===== src/rtl/light_phase_timer_pkg.sv =====
// Shared phase encodings, default durations and the phase-to-duration lookup.
package light_timer_pkg;

  // One-hot phase vector {fsm_g, fsm_y, fsm_r}
  localparam logic [2:0] PH_G = 3'b100;
  localparam logic [2:0] PH_Y = 3'b010;
  localparam logic [2:0] PH_R = 3'b001;

  localparam int unsigned DEF_TICK_DIV = 1;
  localparam int unsigned DEF_G_TICKS  = 30;
  localparam int unsigned DEF_Y_TICKS  = 5;
  localparam int unsigned DEF_R_TICKS  = 2;
  localparam int unsigned DEF_CNT_W    = 8;
  localparam int unsigned DEF_DIV_W    = 8;

  // Duration in ticks for a phase vector; 0 when the vector is not one-hot
  function automatic int unsigned phase_dur(input logic [2:0] ph,
                                            input int unsigned g_ticks,
                                            input int unsigned y_ticks,
                                            input int unsigned r_ticks);
    int unsigned d;
    case (ph)
      PH_G:    d = g_ticks;
      PH_Y:    d = y_ticks;
      PH_R:    d = r_ticks;
      default: d = 0;
    endcase
    return d;
  endfunction

endpackage


===== src/rtl/light_phase_timer_if.sv =====
// Phase indicators and hold from the traffic FSM side, timing results back to it.
interface light_phase_timer_if #(
  parameter int unsigned CNT_W = 8
);
  logic             fsm_g;
  logic             fsm_y;
  logic             fsm_r;
  logic             hold;
  logic             g_end;
  logic             y_end;
  logic             r_end;
  logic [CNT_W-1:0] remain;
  logic             phase_err;

  // FSM side: drives phase indicators and hold, consumes end pulses
  modport master (
    output fsm_g, fsm_y, fsm_r, hold,
    input  g_end, y_end, r_end, remain, phase_err
  );

  // Timer side
  modport slave (
    input  fsm_g, fsm_y, fsm_r, hold,
    output g_end, y_end, r_end, remain, phase_err
  );
endinterface


===== src/rtl/light_phase_timer_tick_prescaler.sv =====
// Divides clk into timer ticks; clr restarts the division in the same cycle.
module tick_prescaler #(
  parameter int unsigned TICK_DIV = 1,
  parameter int unsigned DIV_W    = 8
) (
  input  logic clk,
  input  logic rst,
  input  logic clr,
  input  logic en,
  output logic tick
);

  logic [DIV_W-1:0] pre;
  logic [DIV_W-1:0] eff_pre;

  // Effective prescale count and tick for this cycle
  always_comb begin
    eff_pre = clr ? '0 : pre;
    tick    = en & (eff_pre == DIV_W'(TICK_DIV - 1));
  end

  // Advance while enabled, otherwise hold the effective value
  always_ff @(posedge clk or posedge rst) begin
    if (rst) begin
      pre <= '0;
    end else if (en) begin
      pre <= tick ? '0 : eff_pre + DIV_W'(1);
    end else begin
      pre <= eff_pre;
    end
  end

endmodule


===== src/rtl/light_phase_timer.sv =====
// Times each traffic-light phase and pulses the matching end signal when it elapses.
module light_phase_timer
  import light_timer_pkg::*;
#(
  parameter int unsigned TICK_DIV = DEF_TICK_DIV,
  parameter int unsigned G_TICKS  = DEF_G_TICKS,
  parameter int unsigned Y_TICKS  = DEF_Y_TICKS,
  parameter int unsigned R_TICKS  = DEF_R_TICKS,
  parameter int unsigned CNT_W    = DEF_CNT_W,
  parameter int unsigned DIV_W    = DEF_DIV_W
) (
  input logic               clk,
  input logic               rst,
  light_phase_timer_if.slave bus
);

  logic [2:0]       ph;
  logic [2:0]       prev_ph;
  logic             valid;
  logic             chg;
  logic             tick;
  logic             last;
  logic             pre_en;
  logic             pre_clr;
  logic [CNT_W-1:0] cnt;
  logic [CNT_W-1:0] eff_cnt;
  logic [CNT_W-1:0] dur;
  logic [CNT_W-1:0] remain_c;
  logic             phase_err;

  // Phase decode, change detect and end-of-phase detection
  always_comb begin
    ph       = {bus.fsm_g, bus.fsm_y, bus.fsm_r};
    valid    = $onehot(ph);
    chg      = (ph != prev_ph);
    eff_cnt  = chg ? '0 : cnt;
    dur      = CNT_W'(phase_dur(ph, G_TICKS, Y_TICKS, R_TICKS));
    pre_en   = valid & ~bus.hold;
    pre_clr  = chg | ~valid;
    last     = tick & (eff_cnt == dur - CNT_W'(1));
    remain_c = valid ? dur - eff_cnt : '0;
  end

  tick_prescaler #(
    .TICK_DIV (TICK_DIV),
    .DIV_W    (DIV_W)
  ) u_prescaler (
    .clk  (clk),
    .rst  (rst),
    .clr  (pre_clr),
    .en   (pre_en),
    .tick (tick)
  );

  // Phase history, tick count and error flag
  always_ff @(posedge clk or posedge rst) begin
    if (rst) begin
      prev_ph   <= 3'b000;
      cnt       <= '0;
      phase_err <= 1'b0;
    end else begin
      prev_ph   <= ph;
      phase_err <= ~valid;
      if (!valid) begin
        cnt <= '0;
      end else if (bus.hold) begin
        cnt <= eff_cnt;
      end else if (last) begin
        cnt <= '0;
      end else if (tick) begin
        cnt <= eff_cnt + CNT_W'(1);
      end else begin
        cnt <= eff_cnt;
      end
    end
  end

  // End pulses are suppressed while reset is asserted
  assign bus.g_end     = last & bus.fsm_g & ~rst;
  assign bus.y_end     = last & bus.fsm_y & ~rst;
  assign bus.r_end     = last & bus.fsm_r & ~rst;
  assign bus.remain    = remain_c;
  assign bus.phase_err = phase_err;

endmodule

===== src/flat_wrapper.sv =====
// flat-port wrapper written by rule: the top's interface ports become plain ports
module light_phase_timer_flat import light_timer_pkg::*;
#(
  parameter int unsigned TICK_DIV = DEF_TICK_DIV,
  parameter int unsigned G_TICKS  = DEF_G_TICKS,
  parameter int unsigned Y_TICKS  = DEF_Y_TICKS,
  parameter int unsigned R_TICKS  = DEF_R_TICKS,
  parameter int unsigned CNT_W    = DEF_CNT_W,
  parameter int unsigned DIV_W    = DEF_DIV_W
)
  (clk, rst, bus_fsm_g, bus_fsm_y, bus_fsm_r, bus_hold, bus_g_end, bus_y_end, bus_r_end, bus_remain, bus_phase_err);
  light_phase_timer_if #(.CNT_W(CNT_W)) bus_i ();
  input logic clk;
  input logic rst;
  input wire logic [$bits(bus_i.fsm_g)-1:0] bus_fsm_g;
  input wire logic [$bits(bus_i.fsm_y)-1:0] bus_fsm_y;
  input wire logic [$bits(bus_i.fsm_r)-1:0] bus_fsm_r;
  input wire logic [$bits(bus_i.hold)-1:0] bus_hold;
  output wire logic [$bits(bus_i.g_end)-1:0] bus_g_end;
  output wire logic [$bits(bus_i.y_end)-1:0] bus_y_end;
  output wire logic [$bits(bus_i.r_end)-1:0] bus_r_end;
  output wire logic [$bits(bus_i.remain)-1:0] bus_remain;
  output wire logic [$bits(bus_i.phase_err)-1:0] bus_phase_err;
  assign bus_i.fsm_g = bus_fsm_g;
  assign bus_i.fsm_y = bus_fsm_y;
  assign bus_i.fsm_r = bus_fsm_r;
  assign bus_i.hold = bus_hold;
  assign bus_g_end = bus_i.g_end;
  assign bus_y_end = bus_i.y_end;
  assign bus_r_end = bus_i.r_end;
  assign bus_remain = bus_i.remain;
  assign bus_phase_err = bus_i.phase_err;
  light_phase_timer #(.TICK_DIV(TICK_DIV), .G_TICKS(G_TICKS), .Y_TICKS(Y_TICKS), .R_TICKS(R_TICKS), .CNT_W(CNT_W), .DIV_W(DIV_W)) u_core (.clk(clk), .rst(rst), .bus(bus_i));
endmodule

===== config.mk =====
export PLATFORM = asap7
export DESIGN_NAME = light_phase_timer_flat
export DESIGN_NICKNAME = d
export VERILOG_FILES = /design/src/rtl/light_phase_timer_pkg.sv /design/src/rtl/light_phase_timer_if.sv /design/src/rtl/light_phase_timer_tick_prescaler.sv /design/src/rtl/light_phase_timer.sv /design/src/flat_wrapper.sv
export SDC_FILE = /design/constraint.sdc
export NUM_CORES = 1
export LEC_CHECK = 0
export BUFFER_PORTS_ARGS = -buffer_cell BUFx2_ASAP7_75t_R
export CAP_MARGIN = 20
export CORE_UTILIZATION = 59
export CORNER = TC
export CTS_CLUSTER_SIZE = 28
export DETAILED_ROUTE_END_ITERATION = 7
export GPL_TIMING_DRIVEN = 0
export PLACE_DENSITY = 0.78
export SLEW_MARGIN = 20
export SYNTH_ARGS = -nofsm -noshare
export SYNTH_HDL_FRONTEND = slang
export SYNTH_SLANG_ARGS = --single-unit

===== constraint.sdc =====
# times in ps, capacitances in fF
create_clock -name clk -period 420 [get_ports clk]
set_input_delay 0 -clock clk [delete_from_list [all_inputs] [get_ports clk]]
set_output_delay 0 -clock clk [all_outputs]
set_load 5 [all_outputs]

===== asap7_excerpts/config.mk =====
# Excerpt of asap7/config.mk
# The design's config.mk overrides what is set with ?=.
export DONT_USE_CELLS          = *x1p*_ASAP7* *xp*_ASAP7*
export DONT_USE_CELLS          += SDF* ICG*
export PLACE_DENSITY ?= 0.60
export MIN_ROUTING_LAYER       ?= M2
export MIN_CLK_ROUTING_LAYER   ?= M4
export MAX_ROUTING_LAYER       ?= M7

===== asap7_excerpts/tech.lef =====
# Excerpt of asap7/lef/asap7_tech_1x_201209.lef
LAYER M1
  TYPE ROUTING ;
  DIRECTION VERTICAL ;
  PITCH 0.036 ;
  WIDTH 0.018 ;
END M1
LAYER M2
  TYPE ROUTING ;
  DIRECTION HORIZONTAL ;
  WIDTH 0.018 ;
  PITCH 0.045 0.036 ;
END M2
LAYER M3
  TYPE ROUTING ;
  DIRECTION VERTICAL ;
  PITCH 0.036 ;
  WIDTH 0.018 ;
END M3
LAYER M4
  TYPE ROUTING ;
  DIRECTION HORIZONTAL ;
  PITCH 0.048 ;
  WIDTH 0.024 ;
END M4
LAYER M5
  TYPE ROUTING ;
  DIRECTION VERTICAL ;
  PITCH 0.048 ;
  WIDTH 0.024 ;
END M5
LAYER M6
  TYPE ROUTING ;
  DIRECTION HORIZONTAL ;
  PITCH 0.064 ;
  WIDTH 0.032 ;
END M6
LAYER M7
  TYPE ROUTING ;
  DIRECTION VERTICAL ;
  PITCH 0.064 ;
  WIDTH 0.032 ;
  TYPE ROUTING ;
  DIRECTION VERTICAL ;
END M7
# Excerpt of asap7/lef/asap7sc7p5t_28_R_1x_220121a.lef
SITE asap7sc7p5t
  CLASS CORE ;
  SIZE 0.054 BY 0.270 ;
END asap7sc7p5t

===== asap7_excerpts/setRC.tcl =====
# Excerpt of asap7/setRC.tcl
# kohm/um and fF/um, for estimates until the routed wires are extracted.
set_layer_rc -layer M2 -resistance 4.62311E-02 -capacitance 1.84542E-01
set_layer_rc -layer M3 -resistance 3.63251E-02 -capacitance 1.53955E-01
set_layer_rc -layer M4 -resistance 2.03083E-02 -capacitance 1.89434E-01
set_layer_rc -layer M5 -resistance 1.93005E-02 -capacitance 1.71593E-01
set_layer_rc -layer M6 -resistance 1.18619E-02 -capacitance 1.76146E-01
set_layer_rc -layer M7 -resistance 1.25311E-02 -capacitance 1.47030E-01
set_wire_rc -signal -resistance 3.23151E-02 -capacitance 1.73323E-01
set_wire_rc -clock -resistance 5.13971E-02 -capacitance 1.44549E-01

===== asap7_excerpts/cells.lib =====
/* Excerpt of the cell library that the flow read, with its values unchanged. Cells: for some kinds
   of gate, the type with the most total area after synthesis of the first run. It also covers part
   of the worst setup path after layout of the first run. Some of that path's arcs have their delay
   table, with only the index points near the path's slews and loads. Of an arc's conditions, only
   those that set its delay on the path are kept. Units and nominal conditions, the same in each
   file, are given once. Other cells, attributes and tables are omitted. */
/* asap7/lib/NLDM/asap7sc7p5t_AO_RVT_TT_nldm_211120.lib.gz */
library (asap7sc7p5t_AO_RVT_TT_nldm_211120) {
  delay_model : table_lookup;
  capacitive_load_unit (1,ff);
  leakage_power_unit : "1pW";
  time_unit : "1ps";
  voltage_unit : "1V";
  nom_temperature : 25;
  nom_voltage : 0.7;
  operating_conditions (PVT_0P7V_25C) {
    process : 1;
    temperature : 25;
    voltage : 0.7;
  }
  lu_table_template (delay_template_7x7_x1) {
    variable_1 : input_net_transition;
    variable_2 : total_output_net_capacitance;
  }
  cell (AO21x1_ASAP7_75t_R) {
    area : 0.08748;
    pin (Y) {
      direction : output;
      function : "(A1 * A2) + (B)";
      timing () {
        related_pin : "A1";
        timing_sense : positive_unate;
        timing_type : combinational;
        cell_fall (delay_template_7x7_x1) {
          index_1 ("5, 10");
          index_2 ("1.44, 2.88, 5.76");
          values ( \
            "22.7409, 27.9998, 37.6705", \
            "24.2102, 29.479, 39.152" \
          );
        }
      }
    }
    pin (A1) {
      direction : input;
      capacitance : 0.556025;
    }
    pin (A2) {
      direction : input;
      capacitance : 0.57002;
    }
    pin (B) {
      direction : input;
      capacitance : 0.570737;
    }
  }
}
/* asap7/lib/NLDM/asap7sc7p5t_INVBUF_RVT_TT_nldm_220122.lib.gz */
library (asap7sc7p5t_INVBUF_RVT_TT_nldm_211120) {
  lu_table_template (delay_template_7x7_x1) {
    variable_1 : input_net_transition;
    variable_2 : total_output_net_capacitance;
  }
  cell (BUFx2_ASAP7_75t_R) {
    area : 0.0729;
    pin (Y) {
      direction : output;
      function : "A";
      timing () {
        related_pin : "A";
        timing_sense : positive_unate;
        timing_type : combinational;
        cell_rise (delay_template_7x7_x1) {
          index_1 ("5, 10");
          index_2 ("1.44, 2.88, 5.76");
          values ( \
            "17.1391, 20.4947, 26.5415", \
            "18.9382, 22.2233, 28.3809" \
          );
        }
      }
    }
    pin (A) {
      direction : input;
      capacitance : 0.534279;
    }
  }
}
/* asap7/lib/NLDM/asap7sc7p5t_OA_RVT_TT_nldm_211120.lib.gz */
library (asap7sc7p5t_OA_RVT_TT_nldm_211120) {
  cell (OA21x2_ASAP7_75t_R) {
    area : 0.10206;
    leakage_power () {
      value : 177.822;
    }
    pin (Y) {
      direction : output;
      function : "(A1 * B) + (A2 * B)";
    }
    pin (A1) {
      direction : input;
      capacitance : 0.554684;
    }
    pin (A2) {
      direction : input;
      capacitance : 0.584891;
    }
    pin (B) {
      direction : input;
      capacitance : 0.572654;
    }
  }
}
/* asap7/lib/NLDM/asap7sc7p5t_SEQ_RVT_TT_nldm_220123.lib */
library (asap7sc7p5t_SEQ_RVT_TT_nldm_220123) {
  lu_table_template (delay_template_7x7) {
    variable_1 : input_net_transition;
    variable_2 : total_output_net_capacitance;
  }
  cell (DFFASRHQNx1_ASAP7_75t_R) {
    area : 0.37908;
    leakage_power () {
      value : 288.555;
    }
    pin (QN) {
      direction : output;
      function : "IQN";
      timing () {
        related_pin : "CLK";
        timing_sense : non_unate;
        timing_type : rising_edge;
        cell_fall (delay_template_7x7) {
          index_1 ("20, 40");
          index_2 ("0.72, 1.44");
          values ( \
            "57.3852, 63.2169", \
            "63.0432, 68.8819" \
          );
        }
      }
    }
    pin (CLK) {
      direction : input;
      capacitance : 0.462899;
    }
    pin (D) {
      direction : input;
      capacitance : 0.561679;
    }
    pin (RESETN) {
      direction : input;
      capacitance : 0.73979;
    }
    pin (SETN) {
      direction : input;
      capacitance : 1.07945;
    }
    ff (IQN,IQNN) {
      clear : "!SETN";
      clocked_on : "CLK";
      next_state : "!D";
      preset : "!RESETN";
    }
  }
}
/* asap7/lib/NLDM/asap7sc7p5t_SIMPLE_RVT_TT_nldm_211120.lib.gz */
library (asap7sc7p5t_SIMPLE_RVT_TT_nldm_211120) {
  lu_table_template (delay_template_7x7_x1) {
    variable_1 : input_net_transition;
    variable_2 : total_output_net_capacitance;
  }
  cell (AND2x2_ASAP7_75t_R) {
    area : 0.08748;
    leakage_power () {
      value : 149.786;
    }
    pin (Y) {
      direction : output;
      function : "(A * B)";
    }
    pin (A) {
      direction : input;
      capacitance : 0.483326;
    }
    pin (B) {
      direction : input;
      capacitance : 0.526322;
    }
  }
  cell (AND4x1_ASAP7_75t_R) {
    area : 0.10206;
    pin (Y) {
      direction : output;
      function : "(A * B * C * D)";
      timing () {
        related_pin : "D";
        timing_sense : positive_unate;
        timing_type : combinational;
        cell_rise (delay_template_7x7_x1) {
          index_1 ("20, 40, 80");
          index_2 ("1.44, 2.88, 5.76");
          values ( \
            "36.2086, 43.1849, 55.4628", \
            "38.8643, 45.865, 58.1706", \
            "42.8539, 50.0161, 62.5208" \
          );
        }
      }
    }
    pin (A) {
      direction : input;
      capacitance : 0.59462;
    }
    pin (B) {
      direction : input;
      capacitance : 0.552521;
    }
    pin (C) {
      direction : input;
      capacitance : 0.549304;
    }
    pin (D) {
      direction : input;
      capacitance : 0.567779;
    }
  }
  cell (OR3x1_ASAP7_75t_R) {
    area : 0.08748;
    leakage_power () {
      value : 98.7865;
    }
    pin (Y) {
      direction : output;
      function : "(A) + (B) + (C)";
    }
    pin (A) {
      direction : input;
      capacitance : 0.591509;
    }
    pin (B) {
      direction : input;
      capacitance : 0.553062;
    }
    pin (C) {
      direction : input;
      capacitance : 0.553348;
    }
  }
  cell (XOR2x2_ASAP7_75t_R) {
    area : 0.16038;
    leakage_power () {
      value : 239.295;
    }
    pin (Y) {
      direction : output;
      function : "(A * !B) + (!A * B)";
      timing () {
        related_pin : "A";
        timing_sense : negative_unate;
        timing_type : combinational;
        when : "B";
        cell_rise (delay_template_7x7_x1) {
          index_1 ("10, 20, 40");
          index_2 ("1.44, 2.88, 5.76");
          values ( \
            "33.7981, 37.603, 44.1245", \
            "37.0541, 40.8184, 47.3287", \
            "42.2355, 46.0374, 52.5525" \
          );
        }
      }
    }
    pin (A) {
      direction : input;
      capacitance : 0.920837;
    }
    pin (B) {
      direction : input;
      capacitance : 0.972031;
    }
  }
}

After elaboration in Yosys (flattened, before gate mapping)
Cells that the tools add are included.

word-level totals
  word-level logic and storage cells = 40
  bits of input ports = 6
  output and inout bits = 12
  register bits = 20

operators by class
  mux-type cells = 10
  add/subtract/negate cells = 6
  eq/ne operators = 6
  bitwise operators = 13
  reduce and logical (&&, ||, !) cells = 1

operator list
  operator               count
  $mux W8                9
  $add A8 B1 Y8 const B  2
  $pmux W5 S3            1
  $and A1 B1 Y1          9
  $eq A8 B8 Y1           1
  $logic_not A8 Y1       1
  $sub A5 B8 Y8          1
  $sub A5 B1 Y6 const B  1
  $eq A3 B1 Y1 const B   1
  $eq A3 B2 Y1 const B   1
  $eq A3 B3 Y1 const B   1
  $ne A3 B3 Y1           1
  $not A1 Y1             3
  $add A1 B1 Y2          1
  $add A2 B1 Y2          1
  $eq A2 B1 Y1 const B   1
  $or A1 B1 Y1           1

Depth between registers and ports, before layout
Gate-level depths: netlist of the first run.

  depth in word-level cells = 12
  depth in mapped cells = 9
  depth with buffers taken out = 7

By module
From an unflattened synthesis of the first run, not the netlist that was laid out.

second synthesis, totals
  cell total of the unflattened synthesis = 203
  area total of the unflattened synthesis = 25.982 um^2

modules (own cells, without submodules)
  module             cells each  area each (um^2)  times used  seq. area each (um^2)
  light_phase_timer  163         19.916            1           4.549
  tick_prescaler     40          6.065             1           3.033

Worst setup path after synthesis of the first run
Ideal clock, no wire load.

  path kind = flip-flop to flip-flop
  from = reg u_core.u_prescaler.pre[0]
  to = reg u_core.cnt[6]
  path buffers = 0
  clock period less this slack = 334.0 ps
  cell stages (with the launch flop) = 8
  setup time = 18.8 ps
  data required time = 401.2 ps
  setup slack = 86.0 ps
  data arrival time = 315.1 ps
  cell sequence = DFFASRHQNx1 AND4x1 NAND2x1 AO221x2 OR4x1 OR5x1 XOR2x2 AND2x2

on the way
  word-level cells in the longest chain between the ends = 7
  elaborated cells on any way between the ends = 8
  classes of those cells = mux: 5; bitwise: 2; reduce/logical: 1

RTL lines
  what                                      line                                              RTL
  start, declared                           light_phase_timer_tick_prescaler.sv:13            logic [DIV_W-1:0] pre;
  start signal, assigned                    light_phase_timer_tick_prescaler.sv:27            pre <= tick ? '0 : eff_pre + DIV_W'(1);
  start signal, assigned                    light_phase_timer_tick_prescaler.sv:29            pre <= eff_pre;
  $mux W8 *                                 light_phase_timer_tick_prescaler.sv:18            eff_pre = clr ? '0 : pre;
  $logic_not A8 Y1 *                        light_phase_timer_tick_prescaler.sv:19            tick = en & (eff_pre == DIV_W'(TICK_DIV - 1));
  $and A1 B1 Y1 *                           light_phase_timer_tick_prescaler.sv:19
  $mux W8 or $and A1 B1 Y1 (tied branches)  light_phase_timer.sv:70, light_phase_timer.sv:40
  $mux W8 *                                 light_phase_timer.sv:68                           end else if (last) begin
  $mux W8 *                                 light_phase_timer.sv:66                           end else if (bus.hold) begin
  $mux W8 *                                 light_phase_timer.sv:64                           if (!valid) begin
  end signal, assigned                      light_phase_timer.sv:67                           cnt <= eff_cnt;
  end signal, assigned                      light_phase_timer.sv:71                           cnt <= eff_cnt + CNT_W'(1);
  end signal, assigned                      light_phase_timer.sv:73                           cnt <= eff_cnt;
  end, declared                             light_phase_timer.sv:25                           logic [CNT_W-1:0] cnt;

Mark *: on every way between the ends. The rest lies on a longest branch, timed or not.

Worst setup path after layout of the first run
  from = reg u_core.prev_ph[2]
  to = out bus_remain[6]

on the way
  word-level cells in the longest chain between the ends = 4

RTL lines
  what                    line                     RTL
  start, declared         light_phase_timer.sv:18  logic [2:0] prev_ph;
  start signal, assigned  light_phase_timer.sv:62  prev_ph <= ph;
  $ne A3 B3 Y1            light_phase_timer.sv:35  chg = (ph != prev_ph);
  $mux W8                 light_phase_timer.sv:36  eff_cnt = chg ? '0 : cnt;
  $sub A5 B8 Y8           light_phase_timer.sv:41  remain_c = valid ? dur - eff_cnt : '0;
  $mux W8                 light_phase_timer.sv:41
  end, declared           flat_wrapper.sv:22       output wire logic [$bits(bus_i.remain)-1:0] bus_remain;

Every way passes these cells.

The excerpt's cells in the synthesized netlist of the first run
instances and area
  cell                           count  area (um^2)
  DFFASRHQNx1                    20     7.582
  AND2x2                         25     2.187
  XOR2x2                         11     1.764
  OR3x1                          14     1.225
  AND4x1                         7      0.714
  OA21x2                         7      0.714
  AO21x1                         5      0.437
  BUFx2                          4      0.292
  types not in the excerpt (24)  90     9.360
  total                          183    24.276

Cell delays on the worst setup path of the routed design of the first run
With extracted wires. A load is pins plus wire; the timer also models wire resistance, so a delay can differ from the table's value at that load.

launch
  path kind = flip-flop to output port
  clock arrival at the launching flip-flop = 48.6 ps

arcs
  cell         timing arc  edge in and out  input wire delay (ps)  input slew (ps)  fanout  load (fF)  arc delay (ps)  output arrival (ps)
  DFFASRHQNx1  CLK->QN     rise->fall       0.0                    39.1             1       1.10       65.8            114.4
  XOR2x2       A->Y        fall->rise       0.1                    24.4             5       4.10       44.5            159.1
  AND4x1       D->Y        rise->rise       0.4                    24.6             3       3.64       46.8            206.3
  XNOR2x2      B->Y        rise->fall       0.5                    40.5             3       2.35       44.4            251.2
  AND2x2       A->Y        fall->fall       0.2                    15.3             1       0.56       21.8            273.2
  AO21x1       A1->Y       fall->fall       0.0                    7.1              4       4.10       32.4            305.6
  XOR2x2       A->Y        fall->rise       0.5                    33.4             1       0.60       38.3            344.4
  AND2x2       B->Y        rise->rise       0.0                    9.5              1       0.55       18.6            363.1
  BUFx2        A->Y        rise->rise       0.0                    9.3              1       5.15       26.6            389.7

end of the path
  data arrival time = 390.1 ps
  data required time = 420.0 ps
  setup slack = 29.9 ps

==> flow_metrics.py, run 1 <==
metrics = {
    "run_status": {
        "status": "finished clean",
    },
    "sta": {
        "setup_tns_ps": 0,
        "slew_headroom_pct": 44.8,
        "max_freq_mhz": 2560,
        "rsz0062_at_grt": "no",
        "period_needed_ps": 390,
        "max_slew.worst_pin.slew_ps": 177,
        "slew_viol_final": 0,
        "finalHoldViolCount": 0,
        "clock_skew_ps": 4.77,
        "setup_ws_ps": 29.9,
        "finalSetupViolCount": 0,
        "fin_crit_sh_pct": 92.9,
    },
    "pwr": {
        "peakVddDrop_uv": 1310,
        "clock_power_share_pct": 29.0,
        "p_sw_uw": 39.4,
        "total_power_uw": 96.1,
        "p_comb_share_pct": 35.3,
        "p_leak_uw": 0.0238,
        "pwr-share-seq_pct": 35.7,
        "p_sw_share_pct": 41.0,
        "power.internal_uw": 56.6,
        "powerDensity_nw_per_um2": 3310,
    },
    "drt": {
        "drcViolationCount": 0,
        "routedWlPerCell_um": 1.60,
        "dr.pass1.iters": 3,
        "vias": 1792,
        "via_per_inst": 6.31,
        "routed_wl_um": 455,
        "antenna_left": 0,
        "drt_iter0_markers": 41,
    },
    "setup_path": {
        "crit_fanout": 5,
        "rr_worst_depth": 7,
        "cp-end-kind": "output pin",
        "r2r_end": "u_core.cnt[6]",
        "r2r_start": "u_core.u_prescaler.pre[0]",
        "critPathKind": "register to output pin",
        "cp-start-kind": "register",
        "cp-endpoint": "bus_remain[6]",
        "reg2reg_slack_ps": 63,
        "crit_required_ps": 420,
        "arrival_ps": 390,
        "critPathLaunch": "u_core.prev_ph[2]",
    },
    "placement": {
        "hpwl_um": 334,
        "gp_congestion": 0.516,
        "port_buffers": 17,
        "pre_cts_slack_ps": 72.5,
    },
    "synthesis": {
        "syn_area_um2": 24.3,
        "synth.distinct_cells": 32,
        "syn_area_per_cell_um2": 0.133,
        "synthTopCellsByArea": "DFFASRHQNx1 (31%), AND2x2 (9.0%), XOR2x2 (7.3%), XNOR2x2 (5.9%), OR3x1 (5.0%)",
        "synth-seq-cells": 20,
        "synth-warning-count": 1,
        "synth_top_area_cell": "DFFASRHQNx1",
        "synth_cells": 183,
        "ys_seq_area_share_pct": 31.2,
        "synth_top_area_share_pct": 31.2,
    },
    "floorplan": {
        "dieHeight_um": 8.41,
        "rows": 23,
        "fp.dieArea_um2": 70.8,
        "floorplan.core_area_um2": 39.6,
        "die_w_um": 8.41,
        "pin_count": 18,
        "initial_core_util_pct": 61.3,
    },
    "clock_network": {
        "tritoncts": "done",
        "cts_resized": 0,
        "clkSinkCount": 20,
        "clk_latency_ps": 49,
        "h-tree-depth": 1,
        "clockRootBuffer": "BUFx2",
        "path_clk_slew_ps": 39,
        "numCtsBuffers": 3,
        "clockBufferDepth": 2,
    },
    "cells_and_area": {
        "utilization_pct": 73.5,
        "drive_above_1_share_pct": 45.4,
        "seq_area_um2": 7.58,
        "area_growth_pct": 19.8,
        "multi_input_area_um2": 15.2,
        "final_nets": 245,
        "fillers": 221,
        "antenna_cells": 0,
    },
    "global_routing": {
        "grt_max_degree": 22,
        "grt_pass1_wl_um": 746,
        "grt_pass1_vias": 1702,
        "grt_use_total_pct": 8.27,
        "overflow": 0,
    },
    "run": {
        "drv_cap": 0,
    },
    "min_path": {
        "hp-class": "input port to asynchronous set/reset pin",
    },
}
[metal layers]
layer	vias to the layer above	routed length, µm	GRT usage [%]	share of wire (%)
M1	722	-	-	-
M2	961	158	18.6	35
M3	104	240	17.6	53
M4	5	51	2.58	11
M5	0	5	1.20	1.1
M6	0	0	0	0
M7	-	0	0	0
[power groups by stage]
stage | registers [µW] | clock network, µW | logic (µW)
2_1_floorplan | 35.5 | 0 | 26.0
3_3_place_gp | 35.6 | 0 | 31.0
3_5_place_dp | 35.6 | 0 | 31.4
4_1_cts | 34.3 | 28.0 | 33.7
5_1_grt | 34.3 | 29.4 | 35.4
6_report | 34.3 | 27.8 | 33.9
[layout make-up]
class	count	area share, %
multi-input cells	139	52.4
tie cells	20	3.01
plain buffers	7	2.51
clock inverters	1	0.251
flip-flops and latches	20	26.1
inverters	16	2.41
repair buffers	32	8.02
clock buffers	3	0.752
well taps	46	4.61
[flip-flops by register name, indices dropped and copies added, names as in the netlist]
name                    flops
u_core.cnt                  8
u_core.u_prescaler.pre      8
u_core.bus.phase_err        1
u_core.prev_ph              3
[what timing repair did]
item / CTS / global route
setup buffers: 0 / 0
endpoints found under the hold margin: 25 / 0
hold buffers: 15 / 0
setup endpoints to repair: 0 / 0
[how the worst min path moves through the flow]
stage | from | to | slack [ps] | cells after the start
3_3_place_gp | bus_fsm_y | u_core.prev_ph[1] | 8 | 1
4_1_cts | rst | u_core.cnt[4] | 8 | 3
5_1_grt | rst | u_core.bus.phase_err | 10 | 3
6_report | rst | u_core.bus.phase_err | 5 | 3
2_1_floorplan | bus_fsm_r | u_core.prev_ph[0] | -10 | 0
3_5_place_dp | bus_fsm_r | u_core.prev_ph[0] | 8 | 1
[metrics by stage]
stage / hold WS (ps) / instance area (µm²) / std cells
6_report: 4.65 / 29.1 / 284
4_1_cts: 7.57 / 29.1 / 284
3_3_place_gp: 7.74 / 27.7 / 265
3_5_place_dp: 7.81 / 27.7 / 265
2_1_floorplan: -10.4 / 25.1 / 202
5_1_grt: 10.3 / 29.1 / 284
[worst max-delay path, cell delays in order, from the launching register on]
cell,delay (ps)
DFFASRHQNx1,66
XOR2x2,45
AND4x1,47
XNOR2x2,44
AND2x2,22
AO21x1,32
XOR2x2,38
AND2x2,19
BUFx2,27
[synth_stat cells (all sizes together)]
master / instances
AND2: 25
AND3: 13
AND4: 7
AND5: 1
AO21: 5
AO221: 3
AO31: 1
AO32: 2
AOI21: 5
AOI211: 2
BUF: 7
DFFASRHQN: 20
INV: 16
MAJ: 2
NAND2: 8
NAND3: 1
NOR2: 4
OA21: 7
OA211: 2
OA31: 1
OAI21: 3
OR2: 5
OR3: 14
OR4: 6
OR5: 1
TIEHI: 1
XNOR2: 10
XOR2: 11
[placed cells by master (no fill, tap or decap), drive strengths merged, types with 4 or more instances in the layout]
cell type | netlist | layout
INV | 16 | 17
BUF | 7 | 42
AND3 | 13 | 13
AOI21 | 5 | 5
XNOR2 | 10 | 10
TIEHI | 1 | 20
NAND2 | 8 | 8
OR4 | 6 | 6
NOR2 | 4 | 4
AO21 | 5 | 5
AND2 | 25 | 25
XOR2 | 11 | 11
AND4 | 7 | 7
DFFASRHQN | 20 | 20
OA21 | 7 | 7
OR3 | 14 | 14
OR2 | 5 | 5
[cells by family (layout without fill, tap and decap cells)]
kind of cell / count (synthesis) / in the layout / synth area share, %
AND/OR/NAND/NOR: 85 / 85 / 32.0
AO/OA/AOI/OAI: 31 / 31 / 15.7
buffers and inverters: 23 / 59 / 5.89
XOR/XNOR: 21 / 21 / 13.9
flip-flops: 20 / 20 / 31.2
adder cells (fa/ha/maj): 2 / 2 / 1.08
other: 1 / 20 / 0.180
(Power assumes the default switching activity.)
==> run 2, diff against run 1 <==
REMOVE_ABC_BUFFERS = 1   (was not set)
==> flow_metrics.py, run 2 (same netlist as run 1, synthesis figures left out) <==
metrics = {
    "run_status": {
        "status": "finished clean",
    },
    "cells_and_area": {
        "largestRegisters": "u_core.cnt (8), u_core.u_prescaler.pre (8), u_core.prev_ph (3)",
        "area_growth_pct": 15.3,
        "final_cell_mix": "BUFx2 (30), AND2x2 (25), DFFASRHQNx1 (20), TIEHIx1 (20), INVx1 (16)",
        "drive_above_1_share_pct": 42.5,
        "antenna_cells": 0,
        "final_nets": 233,
        "final_common_cell": "BUFx2",
    },
    "pwr": {
        "p_leak_uw": 0.0224,
        "powerDensity_nw_per_um2": 3310,
        "peakVddDrop_uv": 1450,
    },
    "drt": {
        "drcViolationCount": 0,
        "drt_iter0_markers": 29,
        "routedWlPerCell_um": 1.61,
        "routed_wl_um": 439,
        "antenna_left": 0,
        "vias": 1803,
        "dr.pass1.iters": 3,
        "via_per_inst": 6.63,
    },
    "sta": {
        "max_freq_mhz": 2570,
        "setup_ws_ps": 30.5,
        "finalSetupViolCount": 0,
        "period_needed_ps": 389,
        "fin_crit_sh_pct": 92.7,
        "setup_tns_ps": 0,
        "max_slew.worst_pin.slew_ps": 172,
        "slew_headroom_pct": 46.1,
        "slew_viol_final": 0,
        "rsz0062_at_grt": "no",
        "finalHoldViolCount": 0,
        "clock_skew_ps": 6.15,
    },
    "clock_network": {
        "clkSinkCount": 20,
        "clockBufferDepth": 2,
        "cts_setup_buffers": 0,
        "clockRootBuffer": "BUFx2",
        "clk_latency_ps": 49,
        "h-tree-depth": 1,
        "numCtsBuffers": 3,
        "path_clk_slew_ps": 35,
        "tritoncts": "done",
    },
    "min_path": {
        "hold_depth": 3,
        "hp-class": "input port to register",
    },
    "global_routing": {
        "grt_pass1_vias": 1606,
        "overflow": 0,
        "grt_pass1_wl_um": 722,
        "grt_max_degree": 22,
        "grt_use_total_pct": 8.02,
    },
    "floorplan": {
        "initial_core_util_pct": 61.3,
        "floorplan.core_area_um2": 39.6,
        "dieHeight_um": 8.41,
        "pin_count": 18,
        "die_w_um": 8.41,
        "rows": 23,
        "fp.dieArea_um2": 70.8,
    },
    "placement": {
        "pre_cts_slack_ps": 51.9,
        "port_buffers": 17,
        "gp_congestion": 0.517,
        "hpwl_um": 340,
    },
    "setup_path": {
        "rr_worst_depth": 7,
        "crit_required_ps": 420,
        "crit_path_cell_trace": "INVx1 > AND4x1 > XNOR2x2 > AND2x2 > AO21x1 > XOR2x2 > AND2x2 > BUFx2",
        "cp_slowest_cell": "DFFASRHQNx1",
        "cp-end-kind": "output pin",
        "critPathMaxStageDelay_ps": 90,
        "cp-start-kind": "register",
        "arrival_ps": 389,
        "cpMostUsedCell": "AND2x2",
        "critPathKind": "register to output pin",
        "crit_fanout": 8,
    },
    "run": {
        "drv_cap": 0,
    },
}
-- run 2: cell types whose count changed in the layout (fill, tap and decap cells not counted), sizes merged --
cell / before / now
BUF: 42 / 30
-- run 2: final timing paths --
path                                        endpoint  slack (ps)                 startpoint
setup reg to reg                       u_core.cnt[6]          44          u_core.prev_ph[0]
max in group asynchronous          u_core.prev_ph[0]         381                        rst
hold reg to reg            u_core.u_prescaler.pre[1]          74  u_core.u_prescaler.pre[1]
hold / removal                     u_core.prev_ph[1]           2                  bus_fsm_y
setup / recovery                       bus_remain[6]          31              u_core.cnt[3]
min in group asynchronous       u_core.bus.phase_err           3                        rst
-- run 2: what timing repair did --
| item | in CTS | in global routing |
|---|---|---|
| hold buffers | 10 | 0 |
| endpoints found under the hold margin | 25 | 0 |
| gates resized for setup | 0 | 0 |
-- run 2: per-stage QoR --
| step | hold slack (ps) | instance area (µm²) | utilization (%) | total power (µW) | cells |
|---|---|---|---|---|---|
| finish | 2.28 | 28.0 | 70.7 | 92.6 | 272 |
| global route | 1.96 | 28.0 | 70.7 | 95.5 | 272 |
| CTS | 1.49 | 28.0 | 70.7 | 92.7 | 272 |
| detailed placement | 19.3 | 27.0 | 68.1 | 65.4 | 258 |
| global placement | 19.0 | 27.0 | 68.1 | 65.1 | 258 |
| floorplan | -10.4 | 24.4 | - | 59.1 | 195 |
-- run 2: cell type report --
class	count	area (µm²)
clock inverters	1	0.0729
inverters	16	0.700
well taps	46	1.34
tie cells	20	0.875
clock buffers	3	0.219
repair buffers	27	1.97
multi-input cells	139	15.2
flip-flops and latches	20	7.58
fillers	231	11.6
-- run 2: where the power goes --
| part | internal [µW] | switching (µW) | leakage [µW] |
|---|---|---|---|
| Sequential | 33.9 | 0.491 | 0.00297 |
| Clock | 8.42 | 18.6 | 0.000281 |
| Combinational | 12.5 | 18.8 | 0.0191 |
| Total | 54.7 | 37.8 | 0.0224 |
-- run 2: metal layers --
metal	GRT usage, %	wire length, µm	vias up
M5	1.26	6	0
M3	16.7	222	113
M1	-	-	699
M4	2.28	47	9
M6	0	0	0
M7	0	0	-
M2	18.7	162	982
-- run 2: worst max-delay path, delay by kind of cell (launching register included) --
kind,cells,cell delay (ps)
AOI/OAI and AO/OA,1,32
xor gates and xnor gates,2,81
buffers and inverters,2,52
DFF,1,90
and+or+nand+nor,3,86
==> run 3, diff against run 2 <==
CORE_ASPECT_RATIO = 0.75   (was not set)
MAX_ROUTING_LAYER = M5   (was not set)
SKIP_CTS_REPAIR_TIMING = 1   (was not set)
==> flow_metrics.py, run 3 (same netlist as run 1, synthesis figures left out) <==
metrics = {
    "setup_path": {
        "critPathKind": "register to output pin",
        "critPathTopFamily": "XOR/XNOR gates",
        "crit_required_ps": 420,
        "cp-end-kind": "output pin",
        "cp-start-kind": "register",
        "reg2reg_slack_ps": 45,
        "crit_fanout": 5,
        "cp_slowest_cell": "DFFASRHQNx1",
        "arrival_ps": 384,
        "crit_buf_inv": 1,
        "critPathMaxStageDelay_ps": 64,
        "crit_path_cell_trace": "XOR2x2 > AND4x1 > XNOR2x2 > AND2x2 > AO21x1 > XOR2x2 > AND2x2 > BUFx2",
    },
    "cells_and_area": {
        "final_cell_mix": "BUFx2 (29), AND2x2 (25), DFFASRHQNx1 (20), TIEHIx1 (20), INVx1 (16)",
        "fillers": 222,
        "largestRegisters": "u_core.cnt (8), u_core.u_prescaler.pre (8), u_core.prev_ph (3)",
        "final_cell_area_um2": 27.7,
        "final_nets": 232,
        "multi_input_area_um2": 15.2,
        "seq_area_um2": 7.58,
        "antenna_cells": 0,
        "area_growth_pct": 13.9,
        "drive_above_1_share_pct": 42.0,
        "final_common_cell": "BUFx2",
    },
    "pwr": {
        "pwr-share-seq_pct": 38.8,
        "p_sw_uw": 35.0,
        "powerDensity_nw_per_um2": 3210,
        "p_leak_uw": 0.0222,
        "p_sw_share_pct": 39.3,
        "p_comb_share_pct": 35.3,
        "peakVddDrop_uv": 965,
        "clock_power_share_pct": 26.0,
        "power.internal_uw": 53.9,
    },
    "global_routing": {
        "grt_pass1_wl_um": 709,
        "grt_use_total_pct": 9.98,
        "overflow": 0,
        "grt_pass1_vias": 1590,
        "grt_max_degree": 22,
    },
    "sta": {
        "rsz0062_at_grt": "no",
        "slew_viol_final": 0,
        "finalHoldViolCount": 0,
        "max_slew.worst_pin.slew_ps": 176,
        "max_freq_mhz": 2600,
        "setup_tns_ps": 0,
        "clock_skew_ps": 4.53,
        "fin_crit_sh_pct": 91.5,
        "slew_headroom_pct": 45.1,
        "finalSetupViolCount": 0,
        "period_needed_ps": 384,
    },
    "clock_network": {
        "clockRootBuffer": "BUFx2",
        "h-tree-depth": 1,
        "clk_latency_ps": 46,
        "tritoncts": "done",
        "clockBufferDepth": 2,
        "path_clk_slew_ps": 32,
        "clkSinkCount": 20,
        "numCtsBuffers": 3,
    },
    "floorplan": {
        "pin_count": 18,
        "floorplan.core_area_um2": 39.7,
        "die_w_um": 9.41,
        "fp.dieArea_um2": 71.1,
        "rows": 20,
        "dieHeight_um": 7.56,
        "initial_core_util_pct": 61.2,
    },
    "drt": {
        "antenna_left": 0,
        "drt_iter0_markers": 39,
        "via_per_inst": 6.97,
        "routed_wl_um": 438,
        "routedWlPerCell_um": 1.66,
        "vias": 1839,
        "dr.pass1.iters": 4,
        "drcViolationCount": 0,
    },
    "placement": {
        "post_dp_cell_area_um2": 26.8,
        "hpwl_um": 338,
        "port_buffers": 17,
        "gp_congestion": 0.597,
    },
    "run": {
        "drv_cap": 0,
    },
    "min_path": {
        "hp-class": "input port to register",
    },
    "run_status": {
        "status": "finished clean",
    },
}
==> run 3: power by group through the flow <==
stage | registers [µW] | clock network (µW) | logic, µW
2_1_floorplan | 35.6 | 0 | 23.5
3_3_place_gp | 35.6 | 0 | 29.6
3_5_place_dp | 35.6 | 0 | 29.8
4_1_cts | 34.4 | 23.9 | 29.8
5_1_grt | 34.4 | 25.1 | 32.9
6_report | 34.4 | 23.1 | 31.3
==> run 3: final timing paths <==
path | startpoint | end | cells after the start
min in group asynchronous | rst | u_core.cnt[0] | 3
worst max-delay path | u_core.prev_ph[1] | bus_remain[6] | 8
worst min register to register | u_core.u_prescaler.pre[1] | u_core.u_prescaler.pre[1] | 2
worst max register to register | u_core.prev_ph[0] | u_core.cnt[6] | 7
worst min-delay path | bus_hold | u_core.u_prescaler.pre[1] | 4
max in group asynchronous | rst | u_core.cnt[7] | 3
==> run 3: metal layers <==
| metal | GRT usage, % | vias to the layer above | routed length, µm |
|---|---|---|---|
| M1 | - | 694 | - |
| M2 | 19.2 | 988 | 177 |
| M3 | 14.7 | 146 | 208 |
| M4 | 2.09 | 11 | 46 |
| M5 | 1.33 | 0 | 6 |
| M6 | - | 0 | 0 |
| M7 | - | - | 0 |
==> run 3: final cells by class <==
class | count | share of cell area, %
sequential | 20 | 27.4
clock buffer | 3 | 0.791
tap | 40 | 4.22
timing repair buffer | 26 | 6.85
tie | 20 | 3.16
inverter | 16 | 2.53
multi-input combinational | 139 | 55.0
==> run 3: worst reg2reg max path: stages (launching register included) <==
cell	delay, ps
DFFASRHQNx1	63
XOR2x2	44
AND3x2	53
NAND2x1	32
OR4x1	47
OR5x1	60
XOR2x2	40
AND2x2	19
==> run 3: metrics by stage <==
| step | power (µW) | std cells | worst slack, ps | util (%) | hold slack [ps] |
|---|---|---|---|---|---|
| floorplan | 59.1 | 195 | 73.1 | - | -10.4 |
| global placement | 65.1 | 252 | 55.5 | 67.5 | 19.0 |
| global route | 92.4 | 264 | 24.4 | 69.7 | 0.781 |
| CTS | 88.1 | 255 | 35.4 | 68.1 | -37.0 |
| detailed placement | 65.4 | 252 | 54.3 | 67.5 | 19.1 |
| finish | 88.8 | 264 | 35.9 | 69.7 | 1.03 |
